<file path="src/rtl/write_burst_req_ctrl.sv">
// Write burst request controller: waits for enough FIFO data, issues one AXI
// write burst at a time and reports normal/tail burst completion per frame.
module write_burst_req_ctrl #(
  parameter int unsigned NOR_BURST_LEN = 200,
  parameter int unsigned LSIZE         = 9,
  parameter int unsigned CSIZE         = 12
) (
  input  logic             clock,
  input  logic             rst,
  input  logic             fsync,
  input  logic [CSIZE-1:0] fifo_count,
  input  logic             tail_status,
  input  logic [LSIZE-1:0] tail_len,
  input  logic             tail_leave,
  output logic             burst_req,
  output logic [LSIZE-1:0] burst_len,
  input  logic             burst_ack,
  input  logic             burst_resp,
  output logic             burst_done,
  output logic             tail_done,
  output logic             frame_busy,
  output logic [15:0]      burst_cnt,
  output logic             overrun
);

  localparam int unsigned CW = (CSIZE > LSIZE) ? CSIZE : LSIZE;

  typedef enum logic [2:0] {
    IDLE      = 3'd0,
    SETTLE    = 3'd1,
    WAIT_DATA = 3'd2,
    REQ       = 3'd3,
    WAIT_RESP = 3'd4
  } state_t;

  state_t           state;
  logic             pending;
  logic             is_tail;
  logic [LSIZE-1:0] need_c;
  logic             data_ok_c;

  // Beats required for the next burst and whether the FIFO already holds them
  always_comb begin
    need_c    = tail_status ? tail_len : LSIZE'(NOR_BURST_LEN);
    data_ok_c = CW'(fifo_count) >= CW'(need_c);
  end

  always_ff @(posedge clock) begin
    if (rst) begin
      state      <= IDLE;
      burst_req  <= 1'b0;
      burst_len  <= '0;
      burst_done <= 1'b0;
      tail_done  <= 1'b0;
      frame_busy <= 1'b0;
      burst_cnt  <= '0;
      overrun    <= 1'b0;
      pending    <= 1'b0;
      is_tail    <= 1'b0;
    end else begin
      burst_done <= 1'b0;
      tail_done  <= 1'b0;
      case (state)
        IDLE: begin
          if (fsync) begin
            state      <= SETTLE;
            frame_busy <= 1'b1;
            burst_cnt  <= '0;
          end
        end
        SETTLE: begin
          if (fsync) burst_cnt <= '0;
          else       state     <= WAIT_DATA;
        end
        WAIT_DATA: begin
          if (fsync) begin
            burst_cnt <= '0;
            state     <= SETTLE;
          end else if (!tail_leave) begin
            frame_busy <= 1'b0;
            state      <= IDLE;
          end else if (tail_status && (tail_len == '0)) begin
            // Empty tail: nothing to transfer, just acknowledge it upstream
            tail_done <= 1'b1;
            state     <= SETTLE;
          end else if (data_ok_c) begin
            burst_req <= 1'b1;
            burst_len <= need_c;
            is_tail   <= tail_status;
            state     <= REQ;
          end
        end
        REQ: begin
          if (fsync) begin
            overrun <= 1'b1;
            pending <= 1'b1;
          end
          if (burst_ack) begin
            burst_req <= 1'b0;
            state     <= WAIT_RESP;
          end
        end
        WAIT_RESP: begin
          if (fsync) begin
            overrun <= 1'b1;
            pending <= 1'b1;
          end
          if (burst_resp) begin
            state <= SETTLE;
            // A frame restart seen during the burst discards its completion
            if (pending || fsync) begin
              burst_cnt <= '0;
              pending   <= 1'b0;
            end else begin
              burst_done <= ~is_tail;
              tail_done  <= is_tail;
              if (burst_cnt != 16'hFFFF) burst_cnt <= burst_cnt + 16'd1;
            end
          end
        end
        default: state <= IDLE;
      endcase
    end
  end

endmodule
</file>
<file path="config.mk">
export PLATFORM = asap7
export DESIGN_NAME = write_burst_req_ctrl
export DESIGN_NICKNAME = d
export VERILOG_FILES = /design/src/rtl/write_burst_req_ctrl.sv
export SDC_FILE = /design/constraint.sdc
export NUM_CORES = 1
export LEC_CHECK = 0
export BUFFER_PORTS_ARGS = -buffer_cell BUFx2_ASAP7_75t_R
export CORE_AREA = 1 1 8.3 9.2
export CORNER = BC
export DETAILED_ROUTE_END_ITERATION = 8
export DIE_AREA = 0 0 9.3 10.2
export PLACE_DENSITY = 0.91
export SLEW_MARGIN = 5
export SYNTH_ARGS = -nofsm -noshare
export SYNTH_HDL_FRONTEND = slang
export SYNTH_SLANG_ARGS = --single-unit
</file>
<file path="constraint.sdc">
# times in ps, capacitances in fF
create_clock -name clock -period 560 [get_ports clock]
set_input_delay 112 -clock clock [delete_from_list [all_inputs] [get_ports clock]]
set_output_delay 112 -clock clock [all_outputs]
set_load 5 [all_outputs]
</file>
* Yosys cells after proc, flatten, opt, wreduce, memory -nomap -nowiden
Index checks and enable logic that the tools add are counted.
Storage, ports and cells: register bits 35, bits in latches 0, RAM bits 0, bits in read-only memories 0, input port bits 28, memories kept 0
Operators by class: add/subtract/negate cells 1, $mul 0, div/mod/pow operators 0, order comparisons 1, equal/unequal tests 17, shift operators 0, multiplexer cells 35, bitwise logic cells 5, reductions and logical operators 17
Operator list (number):
- 16-bit two-way mux | 4
- 16-bit one-hot mux with 2 select lines | 1
- 3-bit two-way mux | 8
- 2-bit inequality test (second input constant) | 9
- 16-bit by 1-bit adder with 16-bit output (second input constant) | 1
- 1-bit two-way mux | 16
- 16-bit inequality test (second input constant) | 1
- 3-bit one-hot mux with 5 select lines | 1
- 12-bit by 9-bit greater-or-equal comparator with 1-bit output | 1
- 5-bit AND reduction | 2
- 9-bit logical NOT | 1
- 9-bit two-way mux | 1
- 1-bit one-hot mux with 2 select lines | 4
- 4-bit AND reduction | 2
- 2-bit nonzero test | 4
- 3-bit by 2-bit == test with 1-bit output (second input constant) | 2
- 6-bit AND reduction | 1
- 5-bit inequality test (second input constant) | 1
- 1-bit NOT | 5
- 4-bit OR reduction | 1
- 3-bit by 1-bit == test with 1-bit output (second input constant) | 1
- 3-bit == test (second input constant) | 1
- 3-bit logical NOT | 1
- 3-bit inequality test (second input constant) | 1
- 6 further kinds | 6

* Longest topological paths before layout
Gate-level depths: netlist of run 1.
depth after elaboration 7, depth in mapped cells 9, depth with buffers taken out 7

* Worst setup path before layout of run 1
No wires, ideal clock.
path type input port to flip-flop, from input tail_status, to register burst_req, library setup time 15.0 ps, arrival 276.6 ps, data required time 545.0 ps, path slack 268.4 ps, stages 8, buffers on the path 2, cells stage by stage BUFx2 AND2x2 AND3x1 OA222x2 AO221x1 BUFx2 OA21x2 OA21x2
On the way: word-level cells in the longest chain between the ends 4, elaborated cells on any way between the ends 6, classes of those cells 1 x order compare; 2 x eq/ne; 1 x mux; 2 x reduce/logical
Ends and longest elaborated chain:
- start, declared | RTL line 12 | input logic tail_status,
- 9-bit two-way mux | RTL line 44 | need_c = tail_status ? tail_len : LSIZE'(NOR_BURST_LEN);
- 12-bit by 9-bit greater-or-equal comparator with 1-bit output | RTL line 45 | data_ok_c = CW'(fifo_count) >= CW'(need_c);
- 2-bit inequality test (no line)
- 6-bit AND reduction (no line) *
- end signal, assigned | RTL line 51 | burst_req <= 1'b0;
- end signal, assigned | RTL line 87 | burst_req <= 1'b1;
- end signal, assigned | RTL line 99 | burst_req <= 1'b0;
- end, declared | RTL line 15 | output logic burst_req,
Every way passes the cells marked *; elsewhere a longest branch is shown, timed or not. A chain may end at the register's enable or synchronous reset.

* Worst setup path after layout of run 1
from input tail_status, to register is_tail
On the way: word-level cells in the longest chain between the ends 3, elaborated cells on any way between the ends 5, classes of those cells 1 x order compare; 1 x mux; 1 x bitwise; 2 x reduce/logical
Ends and longest elaborated chain:
- 9-bit two-way mux or 1-bit logical AND (tied branches) | RTL line 44, 82
- 12-bit by 9-bit greater-or-equal comparator with 1-bit output or 1-bit NOT (tied branches)
- 5-bit AND reduction (no line)
- end signal, assigned | RTL line 89 | is_tail <= tail_status;
- end, declared | RTL line 38 | logic is_tail;
Several ways; a longest one is shown, not always the timed one.

==> results list, run 1 <==
- Run status: complete, no violations
- Vias in the first global route: 2544
- Layout overhead on the synthesized area: 16.4%
- The die covers 94.9 um^2.
* Count of max-cap constraint violations: 0
- Clock-pin slew was measured on the worst setup and hold paths at 24 ps.
- Number of different library cells in the post-synthesis netlist: 28
- Clk Latency, worst-skew pair: 38 ps
- In this run the post-CTS setup repair buffer count came out at 0.
- List of cells traversed by the critical path: BUFx2 > INVx1 > AO21x1 > OA211x2 > OA222x2 > AO221x1 > OAI21x1 > AOI211x1
- Count of vias placed by the detailed router: 2639
- The first routing iteration left 45 violations.
- I/O pin total: 58
* Sum of negative setup slack: 0 ps
* YS warnings: 1
* Remaining antenna violation count after routing: 0
* Cell types occupying the most area after synthesis: DFFHQNx1_ASAP7_75t_R, AO21x1_ASAP7_75t_R, INVx1_ASAP7_75t_R, OR3x1_ASAP7_75t_R, OA211x2_ASAP7_75t_R
* Max stage delay on crit path: 44 ps
* Routed M4 length: 57 um
- Sink count of the clock tree: 35
- Counting tap cells, the placed design contains a total of 390 instances.
- In this run the horizontal extent of the chip is 9.30 um.
- Post-CTS repair changed the size of 0 cells.
- Residual overflow from global routing: 0
- Maximum level of the CTS H-tree: 2
- Number of fill cells in the layout: 321
* Shortest clock period the worst path allows after layout: 306 ps
- The final hold violation count was 0.
- At the pin with the least slew margin, the transition time is 152 ps.
* Worst hold slack after final layout: 37.2 ps
- DFFHQNx1_ASAP7_75t_R takes more of the synthesized area than any other cell.
- Wire length reported by the detailed router: 610 um
- Number of nets at the end of the flow: 365
- Worst setup path category: input port to flip-flop
- TritonCTS built the clock tree.
- For this run, the number of standard cells in the final layout without fillers is 396.
* Antenna diodes: 0
- Core Region: 58.6 um^2
* Worst-path fanout max: 14
- Type of destination of the critical path: flip-flop
* Overall global routing resource usage: 0.0838
* Fraction of the cycle the final worst path needs: 0.546
* Maximum number of pins on one net before global-route repair: 34
- For this run, design rule violations remaining after detail routing come to 0.
* Synthesized flop and latch total: 35
- In this run the critical register-to-register path is launched from burst_cnt[0].
* Layout cell share with drive strength beyond 1: 0.307
* Die boundary height: 10.2 um
* Timing startpoint of the critical path: tail_status
- Syn Area/Cell: 0.113 um^2
- In this run the most critical hold path is launched from overrun.
* Max Clock Skew: 3.48 ps
* Final weighted congestion in routability-driven placement: 0.526
- The worst pin sits at a relative slew slack of 0.526.
* Routed length per instance: 1.54 um
- The worst setup path is launched from an input port.
- Setup repair after global routing missed its margin: false
* Post-Synthesis Net Count: 317
* Initial standard-cell utilization of the core: 0.559
- In the final layout, flip-flops and latches occupy 10.2 um^2.
- DRT Pass-1 Iters: 3
- Post-route M2 wirelength: 224 um
- The tree is rooted in a BUFx2_ASAP7_75t_R.
* Tightest Hold Check Type: flip-flop to flip-flop
- In the detailed route, the total length drawn on M3 is 302 um.
- Cell Area, Synth: 32.7 um^2
- Derived from the worst setup path, the maximum achievable clock frequency is 3270 MHz.
- Share of the synthesized area in the top cell type: 0.312
- In this run the power density over the cells is 7110 mW/mm^2.
- Final number of setup-violating endpoints: 0
- The longest clock path from root to sink contains 2 buffers.
* Count of input and output buffers: 57
* Required arrival time at the worst endpoint: 593 ps
- Buffers inserted to repair hold after CTS numbered 0.
- The initialized floorplan defines 30 standard-cell rows.
- Static power due to leakage: 23.4 nW
- Wire length of the first global-routing pass: 1050 um
- The slowest stage of the critical path belongs to the cell AO221x1_ASAP7_75t_R.
- CTS Buf Count: 5
- IR Drop Worst-Case VDD: 2.05 mV
- Vias per std cell: 6.66
- Synthesis produced a netlist whose cell count is 289.
- Worst endpoint data arrival time: 338 ps
- DP HPWL: 486 um
- In the final layout, the multi-input gates occupy 18.8 um^2.
- The max-slew violation total from the final report came to 0.
* Portion of the post-synthesis area used by sequential elements: 0.312
## synth_stat cells
| cell type | n |
|---|---|
| INVx1_ASAP7_75t_R | 55 |
| DFFHQNx1_ASAP7_75t_R | 35 |
| AO21x1_ASAP7_75t_R | 29 |
| OR3x1_ASAP7_75t_R | 23 |
| OA211x2_ASAP7_75t_R | 17 |
| AOI21x1_ASAP7_75t_R | 16 |
| NAND2x1_ASAP7_75t_R | 16 |
| AND3x1_ASAP7_75t_R | 13 |
| BUFx2_ASAP7_75t_R | 13 |
| NOR2x1_ASAP7_75t_R | 12 |
| OR4x1_ASAP7_75t_R | 12 |
| OA21x2_ASAP7_75t_R | 7 |
| AOI211x1_ASAP7_75t_R | 6 |
| OAI21x1_ASAP7_75t_R | 6 |
| OR2x2_ASAP7_75t_R | 6 |
| AND2x2_ASAP7_75t_R | 4 |
| AO221x1_ASAP7_75t_R | 4 |
| AND4x1_ASAP7_75t_R | 3 |
| BUFx6f_ASAP7_75t_R | 2 |
| OAI22x1_ASAP7_75t_R | 2 |
| AO222x2_ASAP7_75t_R | 1 |
| AO22x1_ASAP7_75t_R | 1 |
| BUFx3_ASAP7_75t_R | 1 |
| MAJx2_ASAP7_75t_R | 1 |
| NAND2x2_ASAP7_75t_R | 1 |
| OA222x2_ASAP7_75t_R | 1 |
| XNOR2x2_ASAP7_75t_R | 1 |
| XOR2x2_ASAP7_75t_R | 1 |
## cells in the final DEF, fill, tap and decap left out, types with 13 or more instances in the layout
master / instances
AO21x1_ASAP7_75t_R: 29
OA211x2_ASAP7_75t_R: 17
BUFx2_ASAP7_75t_R: 62
OR3x1_ASAP7_75t_R: 23
DFFHQNx1_ASAP7_75t_R: 35
INVx1_ASAP7_75t_R: 55
AOI21x1_ASAP7_75t_R: 16
AND3x1_ASAP7_75t_R: 13
NAND2x1_ASAP7_75t_R: 16
## power breakdown
group / total [W] / leakage [nW] / internal [W] / switching, W
Sequential: 0.000115 / 5.76 / 0.000106 / 0.00000914
Clock: 0.0000670 / 0.674 / 0.0000357 / 0.0000313
Combinational: 0.0000890 / 17.0 / 0.0000392 / 0.0000498
Total: 0.000271 / 23.4 / 0.000181 / 0.0000902
## per-stage QoR
step / util / worst slack, ps / cell area (um^2) / total power, W
2_1_floorplan: - / 268 / 32.7 / 0.000195
3_3_place_gp: 0.637 / 217 / 37.3 / 0.000206
3_5_place_dp: 0.637 / 210 / 37.3 / 0.000207
4_1_cts: 0.650 / 257 / 38.1 / 0.000271
5_1_grt: 0.650 / 247 / 38.1 / 0.000278
6_report: 0.650 / 254 / 38.1 / 0.000271
## final cells by class
class	instances	share of cell area
multi-input combinational	183	0.493
inverter	55	0.0631
tap	60	0.0459
sequential	35	0.268
timing repair buffer	57	0.109
clock buffer	6	0.0210
## registers in the layout (all words and copies together), names as in the netlist
signal / cells
is_tail: 1
state: 3
burst_done: 1
overrun: 1
frame_busy: 1
burst_len: 9
burst_cnt: 16
pending: 1
burst_req: 1
tail_done: 1
## metal layers
layer,vias to the layer above,part of all wire,track usage
M7,-,0,0
M6,0,0,0
M5,0,0.041,0.0313
M4,32,0.093,0.0295
M3,164,0.50,0.173
M2,1357,0.37,0.173
M1,1086,-,-
## worst max-delay path: cells and delay by family
family / cells / cell delay, ps
AOI/OAI and AO/OA: 6 / 178
buffers and inverters: 2 / 45
## final timing paths
path / slack (ps) / cells past startpoint / end
max: 254 / 8 / is_tail
min reg2reg: 37 / 1 / overrun
min: 37 / 1 / overrun
max reg2reg: 276 / 7 / burst_cnt[9]
## kinds of logic (layout without fill, tap and decap cells)
logic type / Yosys count / in the layout / share of synthesized area
AO/OA/AOI/OAI: 90 / 90 / 0.312
buffers and inverters: 71 / 118 / 0.114
XOR/XNOR: 2 / 2 / 0.00980
AND/OR/NAND/NOR: 90 / 90 / 0.249
flip-flops: 35 / 35 / 0.312
adder cells (fa/ha/maj): 1 / 1 / 0.00401
(Power assumes the default switching activity.)
==> run 2: changes to the inputs <==
--- a/config.mk
+++ b/config.mk
@@ -6,11 +6,11 @@
 export NUM_CORES = 1
 export LEC_CHECK = 0
 export BUFFER_PORTS_ARGS = -buffer_cell BUFx2_ASAP7_75t_R
-export CORE_AREA = 1 1 8.3 9.2
+export CORE_AREA = 1 1 8.9 9.8
 export CORNER = BC
 export DETAILED_ROUTE_END_ITERATION = 8
-export DIE_AREA = 0 0 9.3 10.2
-export PLACE_DENSITY = 0.91
+export DIE_AREA = 0 0 9.9 10.8
+export PLACE_DENSITY = 0.84
 export SLEW_MARGIN = 5
 export SYNTH_ARGS = -nofsm -noshare
 export SYNTH_HDL_FRONTEND = slang
==> constraint.sdc (replaced) <==
# times in ps, capacitances in fF
create_clock -name clock -period 274 [get_ports clock]
set_input_delay 54.8 -clock clock [delete_from_list [all_inputs] [get_ports clock]]
set_output_delay 54.8 -clock clock [all_outputs]
set_load 5 [all_outputs]
==> run 2 against run 1 <==
Against the previous run: first-iteration DRC count increased by 47%; sequential share of layout area shrank 1.1 points; final cell count is 3.8% higher; via count is 2.7% higher; total power rose by 140%; final area up 4.3%; register-to-register slack worse by 250 ps; sequential power is 100% higher; global-route usage fell by 0.88 points; clock power grew to 3.3 times the previous value; hold slack worse by 3.7 ps; critical endpoint is now burst_cnt[5]; critical path depth decreased by 1.
==> results list, run 2 (same netlist as run 1, synthesis figures left out) <==
* Shortest clock period the worst path allows after layout: 250 ps
* Die boundary height: 10.8 um (was 10.2 um)
- The I/O pin count is 58 (unchanged).
- The clock root buffer master was BUFx2_ASAP7_75t_R (unchanged).
- The post-detailed-routing wire length came to 647 um (was 610 um).
- Total of hold buffers inserted after clock tree synthesis: 0 (unchanged)
- The transition time of the tightest slew-check pin was 82.6 ps (was 152 ps).
- Initial standard-cell utilization of the core: 0.484 (was 0.559)
- Layout cell share with drive strength beyond 1: 0.329 (was 0.307)
* Required arrival time at the worst endpoint: 312 ps (was 593 ps)
- The worst supply voltage drop on vdd is 4.76 mV (was 2.05 mV).
* Most frequent CP cell: OR4x1_ASAP7_75t_R
- Vias per std cell: 6.59 (was 6.66)
- The clock slew seen by the registers of the worst setup and hold paths came to 28 ps (was 24 ps).
* Power density over the cells: 16000 mW/mm^2 (was 7110 mW/mm^2)
- The final hold slack came to 33.6 ps (was 37.2 ps).
- Clk Latency, worst-skew pair: 40 ps (was 38 ps)
* Number of max-slew violations in the final report: 0 (unchanged)
- Number of fill cells in the layout: 360 (was 321)
* Area of the die: 107 um^2 (was 94.9 um^2)
- Sink count of the clock tree: 35 (unchanged)
- Type of destination of the critical path: flip-flop (unchanged)
- CTS Buf Count: 5 (unchanged)
* Maximum level of the CTS H-tree: 2 (unchanged)
- Setup repair after global routing missed its margin: false (unchanged).
- The via count of the first global-routing pass is 2546 (was 2544).
* DRT Pass-1 Iters: 4 (was 3)
- Max Clk Rate: 4010 MHz
* Fraction of the cycle the final worst path needs: 0.911
* Remaining antenna violation count after routing: 0 (unchanged)
- Sum of negative setup slack: 0 ps (unchanged)
* Final weighted congestion in routability-driven placement: 0.547 (was 0.526)
* Number of standard-cell rows in the floorplan: 32 (was 30)
- Static power due to leakage: 25.3 nW (was 23.4 nW)
* List of cells traversed by the critical path: OR3x1 > OR4x1 > OR4x1 > OA21x2 > NAND2x2 > OR4x1 > AOI21x1 (was BUFx2 > INVx1 > AO21x1 > OA211x2 > OA222x2 > AO221x1 > OAI21x1 > AOI211x1)
* Worst max-slew margin expressed relative to the limit: 0.742 (was 0.526)
* Buffers plus inverters on the worst setup path: 0 (was 2)
- The final hold violation count is 0 (unchanged).
- Routed length per instance: 1.57 um (was 1.54 um)
- Most used cells in the layout excluding fill and tap cells: BUFx2_ASAP7_75t_R, INVx1_ASAP7_75t_R, DFFHQNx1_ASAP7_75t_R (unchanged).
- The post-synthesis to final-layout area growth came to 21.4% (was 16.4%).
- Worst-path fanout max: 17 (was 14)
* DRC violation count after routing: 0 (unchanged)
* Core Region: 67.7 um^2 (was 58.6 um^2)
- Leading cell type in the layout, fill and taps excluded: BUFx2_ASAP7_75t_R (unchanged)
* Iter 0 DRT Violations: 66 (was 45)
- Count of vias placed by the detailed router: 2709 (was 2639)
- Residual overflow from global routing: 0 (unchanged)
* Overall global routing resource usage: 0.0750 (was 0.0838)
- The number of post-CTS setup repair buffers is 0 (unchanged).
* Flip-flop count of the largest register after layout: 16 (unchanged)
* Final number of setup-violating endpoints: 0 (unchanged)
- Die span in x: 9.90 um (was 9.30 um)
- The pin count of the biggest net entering global routing is 19 (was 34).
- The number of max-cap violations came to 0 (unchanged).
- Worst path slowest cell: DFFHQNx1_ASAP7_75t_R (was AO221x1_ASAP7_75t_R)
* Clock tree from TritonCTS: done (unchanged)
- The estimated wirelength of the detail-placed design came to 510 um (was 486 um).
* Wire length of the first global-routing pass: 1060 um (was 1050 um)
- The gate family responsible for the most delay along the worst path was simple AND/OR/NAND/NOR gates (was compound AO/OA/AOI/OAI gates).
* Worst endpoint data arrival time: 288 ps (was 338 ps)
- Number of nets at the end of the flow: 374 (was 365)
* Critical Path Start Type: flip-flop (was input port)
- The deepest clock path buffer count is 2 (unchanged).
- The critical path class is flip-flop to flip-flop (was input port to flip-flop).
- Max stage delay on crit path: 47 ps (was 44 ps)
* Tightest Hold Check Type: input port to flip-flop (was flip-flop to flip-flop)
* Biggest registers after layout: burst_cnt (16), burst_len (9), state (3) (unchanged)
- The count of input and output buffers was 57 (unchanged).
* Register with the highest flop count: burst_cnt (unchanged)
* Max Clock Skew: 3.95 ps (was 3.48 ps)
- Run status: complete, no violations (unchanged)
* Antenna diodes: 0 (unchanged)
- The post-cts repair resize count was 0 (unchanged).
## run 2: cell types whose count changed in the layout (fill, tap and decap cells not counted), sizes merged
cell  change
BUF      +11
## run 2: worst reg2reg max path, stage delays in order (launching register included)
cell,delay [ps]
DFFHQNx1_ASAP7_75t_R,47
OR3x1_ASAP7_75t_R,35
OR4x1_ASAP7_75t_R,40
OR4x1_ASAP7_75t_R,29
OA21x2_ASAP7_75t_R,34
NAND2x2_ASAP7_75t_R,34
OR4x1_ASAP7_75t_R,23
AOI21x1_ASAP7_75t_R,7
## run 2: final cells by class
| class | count | area [um^2] | share of cell area |
|---|---|---|---|
| multi-input combinational | 183 | 18.8 | 0.473 |
| tap | 64 | 1.87 | 0.0469 |
| sequential | 35 | 10.2 | 0.257 |
| inverter | 55 | 2.41 | 0.0605 |
| clock buffer | 8 | 1.47 | 0.0370 |
| timing repair buffer | 66 | 5.00 | 0.126 |
## run 2: routing by layer
layer  up-vias  track usage  wire (um)
M7           -            0          0
M2        1398        0.151        229
M5           0       0.0215         22
M3         176        0.158        318
M6           0            0          0
M1        1106            -          -
M4          29       0.0334         76
## run 2: where the power goes
group	internal, W	switching [W]	leakage [nW]	total, W
clock	0.000146	0.0000724	1.36	0.000218
combinational	0.0000817	0.000104	18.2	0.000186
sequential	0.000217	0.0000168	5.76	0.000234
total	0.000445	0.000193	25.3	0.000638
## run 2: stage by stage
stage,total power (W),cell area (um^2),setup WS [ps],utilization,std cells
final,0.000638,39.8,24.4,0.588,411
after global routing,0.000652,39.8,18.1,0.588,411
after CTS,0.000637,39.8,27.9,0.588,411
after detailed placement,0.000426,38.3,5.61,0.566,403
after global placement,0.000425,38.3,8.81,0.566,403
after floorplan,0.000399,32.7,28.1,-,289
## run 2: final timing paths
path / startpoint / endpoint / slack, ps / cells past startpoint
setup / recovery: burst_cnt[5] / burst_cnt[5] / 24 / 7
hold / removal: fsync / overrun / 34 / 3
setup reg to reg: burst_cnt[5] / burst_cnt[5] / 24 / 7
hold reg to reg: overrun / overrun / 38 / 1
==> run 3: changes to the inputs <==
==> constraint.sdc (replaced) <==
# times in ps, capacitances in fF
create_clock -name clock -period 274 [get_ports clock]
set_input_delay 27.4 -clock clock [delete_from_list [all_inputs] [get_ports clock]]
set_output_delay 27.4 -clock clock [all_outputs]
set_load 5 [all_outputs]
==> run 3 against run 2 <==
Against the previous run: non-clock buffer count fell by 1; sequential power barely moved; global-route usage rose by 0.17 points; critical path depth did not move; wire length fell by 0.31%; clock-buffer cell count did not move; sequential share of layout area rose by 0.33 points.
==> results list, run 3 (same netlist as run 1, synthesis figures left out) <==
- The pin count of the biggest net entering global routing was 21 (was 19).
* Worst path slowest cell: DFFHQNx1_ASAP7_75t_R (unchanged)
- The clock sink count was 35 (unchanged).
- The final instance area was 39.2 um^2 (was 39.8 um^2).
- Clock tree from TritonCTS: done (unchanged)
- The total routing usage reported by global routing was 0.0767 (was 0.0750).
- Clock buffer depth: 2 (unchanged)
* Clock transition at the register clock pins on the worst setup and hold paths after CTS: 27 ps (was 28 ps)
* Static power due to leakage: 24.7 nW (was 25.3 nW)
- The most frequent standard cell in the layout excluding fill and tap cells is BUFx2_ASAP7_75t_R (unchanged).
* Layout overhead on the synthesized area: 19.9% (was 21.4%)
- The power spent charging and discharging nets is 0.000189 W (was 0.000193 W).
- Count of input and output buffers: 57 (unchanged)
- The number of nets at the end of the flow came to 373 (was 374).
- DRT Pass-1 Iters: 4 (unchanged)
- Fraction of the cycle the final worst path needs: 0.903 (was 0.911)
- Core Region: 67.7 um^2 (unchanged)
* Remaining antenna violation count after routing: 0 (unchanged)
* Slew at the pin closest to its max-slew limit: 92.1 ps (was 82.6 ps)
- Final Hold Viols: 0 (unchanged)
- The switching share of total power is 0.321 (was 0.303).
- The number of buffers inserted by hold repair at cts was 0 (unchanged).
- DP HPWL: 515 um (was 510 um)
* Worst max-slew margin expressed relative to the limit: 0.712 (was 0.742)
- Logic pwr share: 0.314 (was 0.291)
- Register share of total power: 0.396 (was 0.366)
- The number of setup violations in the final report was 0 (unchanged).
* Power density over the cells: 15000 mW/mm^2 (was 16000 mW/mm^2)
- The initial core utilization is 0.484 (unchanged).
- Wire length of the first global-routing pass: 1090 um (was 1060 um)
- Max Clock Skew: 4.22 ps (was 3.95 ps)
* Residual overflow from global routing: 0 (unchanged)
* Register with the highest flop count: burst_cnt (unchanged)
- Vias in the first global route: 2682 (was 2546)
- The number of flip-flops in the largest register is 16 (unchanged).
- Biggest registers after layout: burst_cnt (16), burst_len (9), state (3) (unchanged).
- The largest stage delay on the critical path came to 47 ps (about the same).
- The post-detailed-routing wire length was 645 um (was 647 um).
- The I/O pin count is 58 (unchanged).
- Die span in x: 9.90 um (unchanged)
- List of cells traversed by the critical path: OR3x1 > OR4x1 > OR4x1 > OA21x2 > NAND2x2 > OR4x1 > AOI21x1 (unchanged)
* Run status: complete, no violations (unchanged)
* Vias per std cell: 6.52 (was 6.59)
* Most frequent CP cell: OR4x1_ASAP7_75t_R (unchanged)
* Worst-path fanout max: 17 (unchanged)
- Iter 0 DRT Violations: 65 (was 66)
- The class of the tightest hold or removal check was input port to flip-flop (unchanged).
- The critical path class is flip-flop to flip-flop (unchanged).
- The H-tree depth came to 2 (unchanged).
* Clock power share: 0.290 (was 0.343)
- The max-slew violation total from the final report came to 0 (unchanged).
- Worst endpoint data arrival time: 284 ps (was 288 ps)
* Required arrival time at the worst endpoint: 311 ps (was 312 ps)
* Placed instance area: 38.1 um^2 (was 38.3 um^2)
- Die boundary height: 10.8 um (unchanged)
* Shortest clock period the worst path allows after layout: 248 ps (was 250 ps)
- IR Drop Worst-Case VDD: 3.44 mV (was 4.76 mV)
- Layout cell share with drive strength beyond 1: 0.327 (was 0.329)
- The startpoint type of the worst setup path was a flip-flop (unchanged).
- Sum of negative setup slack: 0 ps (unchanged)
* Antenna diodes: 0 (unchanged)
* Most used cells in the layout excluding fill and tap cells: BUFx2_ASAP7_75t_R, INVx1_ASAP7_75t_R, DFFHQNx1_ASAP7_75t_R (unchanged)
- Number of standard-cell rows in the floorplan: 32 (unchanged)
- The gate family responsible for the most delay along the worst path is simple AND/OR/NAND/NOR gates (unchanged).
- Count of vias placed by the detailed router: 2674 (was 2709)
- The count of unresolved DRC violations after routing was 0 (unchanged).
* Area of the die: 107 um^2 (unchanged)
* Clk Latency, worst-skew pair: 39 ps (was 40 ps)
* Buffer count from post-CTS setup fixing: 0 (unchanged)
* Count of max-cap constraint violations: 0 (unchanged)
- CTS Buf Count: 5 (unchanged)
- The top achievable clock speed came to 4040 MHz (was 4010 MHz).
- The post-cts repair resize count was 0 (unchanged).
- Setup repair after global routing missed its margin: false (unchanged)
* Type of destination of the critical path: flip-flop (unchanged)
- The clock root buffer master is BUFx2_ASAP7_75t_R (unchanged).
* Routed length per instance: 1.57 um (about the same)
- Final weighted congestion in routability-driven placement: 0.538 (was 0.547)
- Buffers plus inverters on the worst setup path: 0 (unchanged)
* Design internal power: 0.000400 W (was 0.000445 W)
run 3: cell count changes in the layout (fill, tap and decap cells not counted):
cell / delta
BUFx6f_ASAP7_75t_R: -1
BUFx2_ASAP7_75t_R: +1
BUFx24_ASAP7_75t_R: -1
run 3: final timing paths:
check,from,endpoint,slack [ps],depth (start not counted)
worst max-delay path,burst_cnt[5],burst_cnt[2],26,7
worst min-delay path,fsync,overrun,7,3
worst max register to register,burst_cnt[5],burst_cnt[2],26,7
worst min register to register,overrun,overrun,38,1
run 3: stage by stage:
stage	total power (W)	setup slack, ps	utilization	std cells	hold slack [ps]
after floorplan	0.000399	28.1	-	289	35.3
after global placement	0.000424	26.6	0.564	402	36.9
after detailed placement	0.000426	24.2	0.564	402	36.9
after CTS	0.000589	29.2	0.580	410	5.98
after global routing	0.000605	21.7	0.580	410	5.34
final	0.000590	26.5	0.580	410	6.72
run 3: final cells by class:
class,instances,area (um^2)
inverter,55,2.41
clock buffer,8,1.11
fill,380,28.4
multi-input combinational,183,18.8
tap,64,1.87
timing repair buffer,65,4.86
sequential,35,10.2
run 3: routing by layer:
metal	wire, um	GRT usage	vias up
M2	234	0.151	1387
M7	0	0	-
M3	317	0.163	152
M5	24	0.0260	0
M6	0	0	0
M1	-	-	1104
M4	69	0.0326	31
run 3: tightest hold or removal path: cells and delay by family:
family                 cells  cell delay [ps]
buffers and inverters      1               16
AO/OA/AOI/OAI              2               15
run 3: power groups by stage:
stage | logic [W] | registers (W) | clock network, W
after global placement | 0.000182 | 0.000242 | 0
after floorplan | 0.000163 | 0.000235 | 0
final | 0.000185 | 0.000234 | 0.000171
after CTS | 0.000185 | 0.000233 | 0.000171
after detailed placement | 0.000184 | 0.000242 | 0
after global routing | 0.000193 | 0.000235 | 0.000177
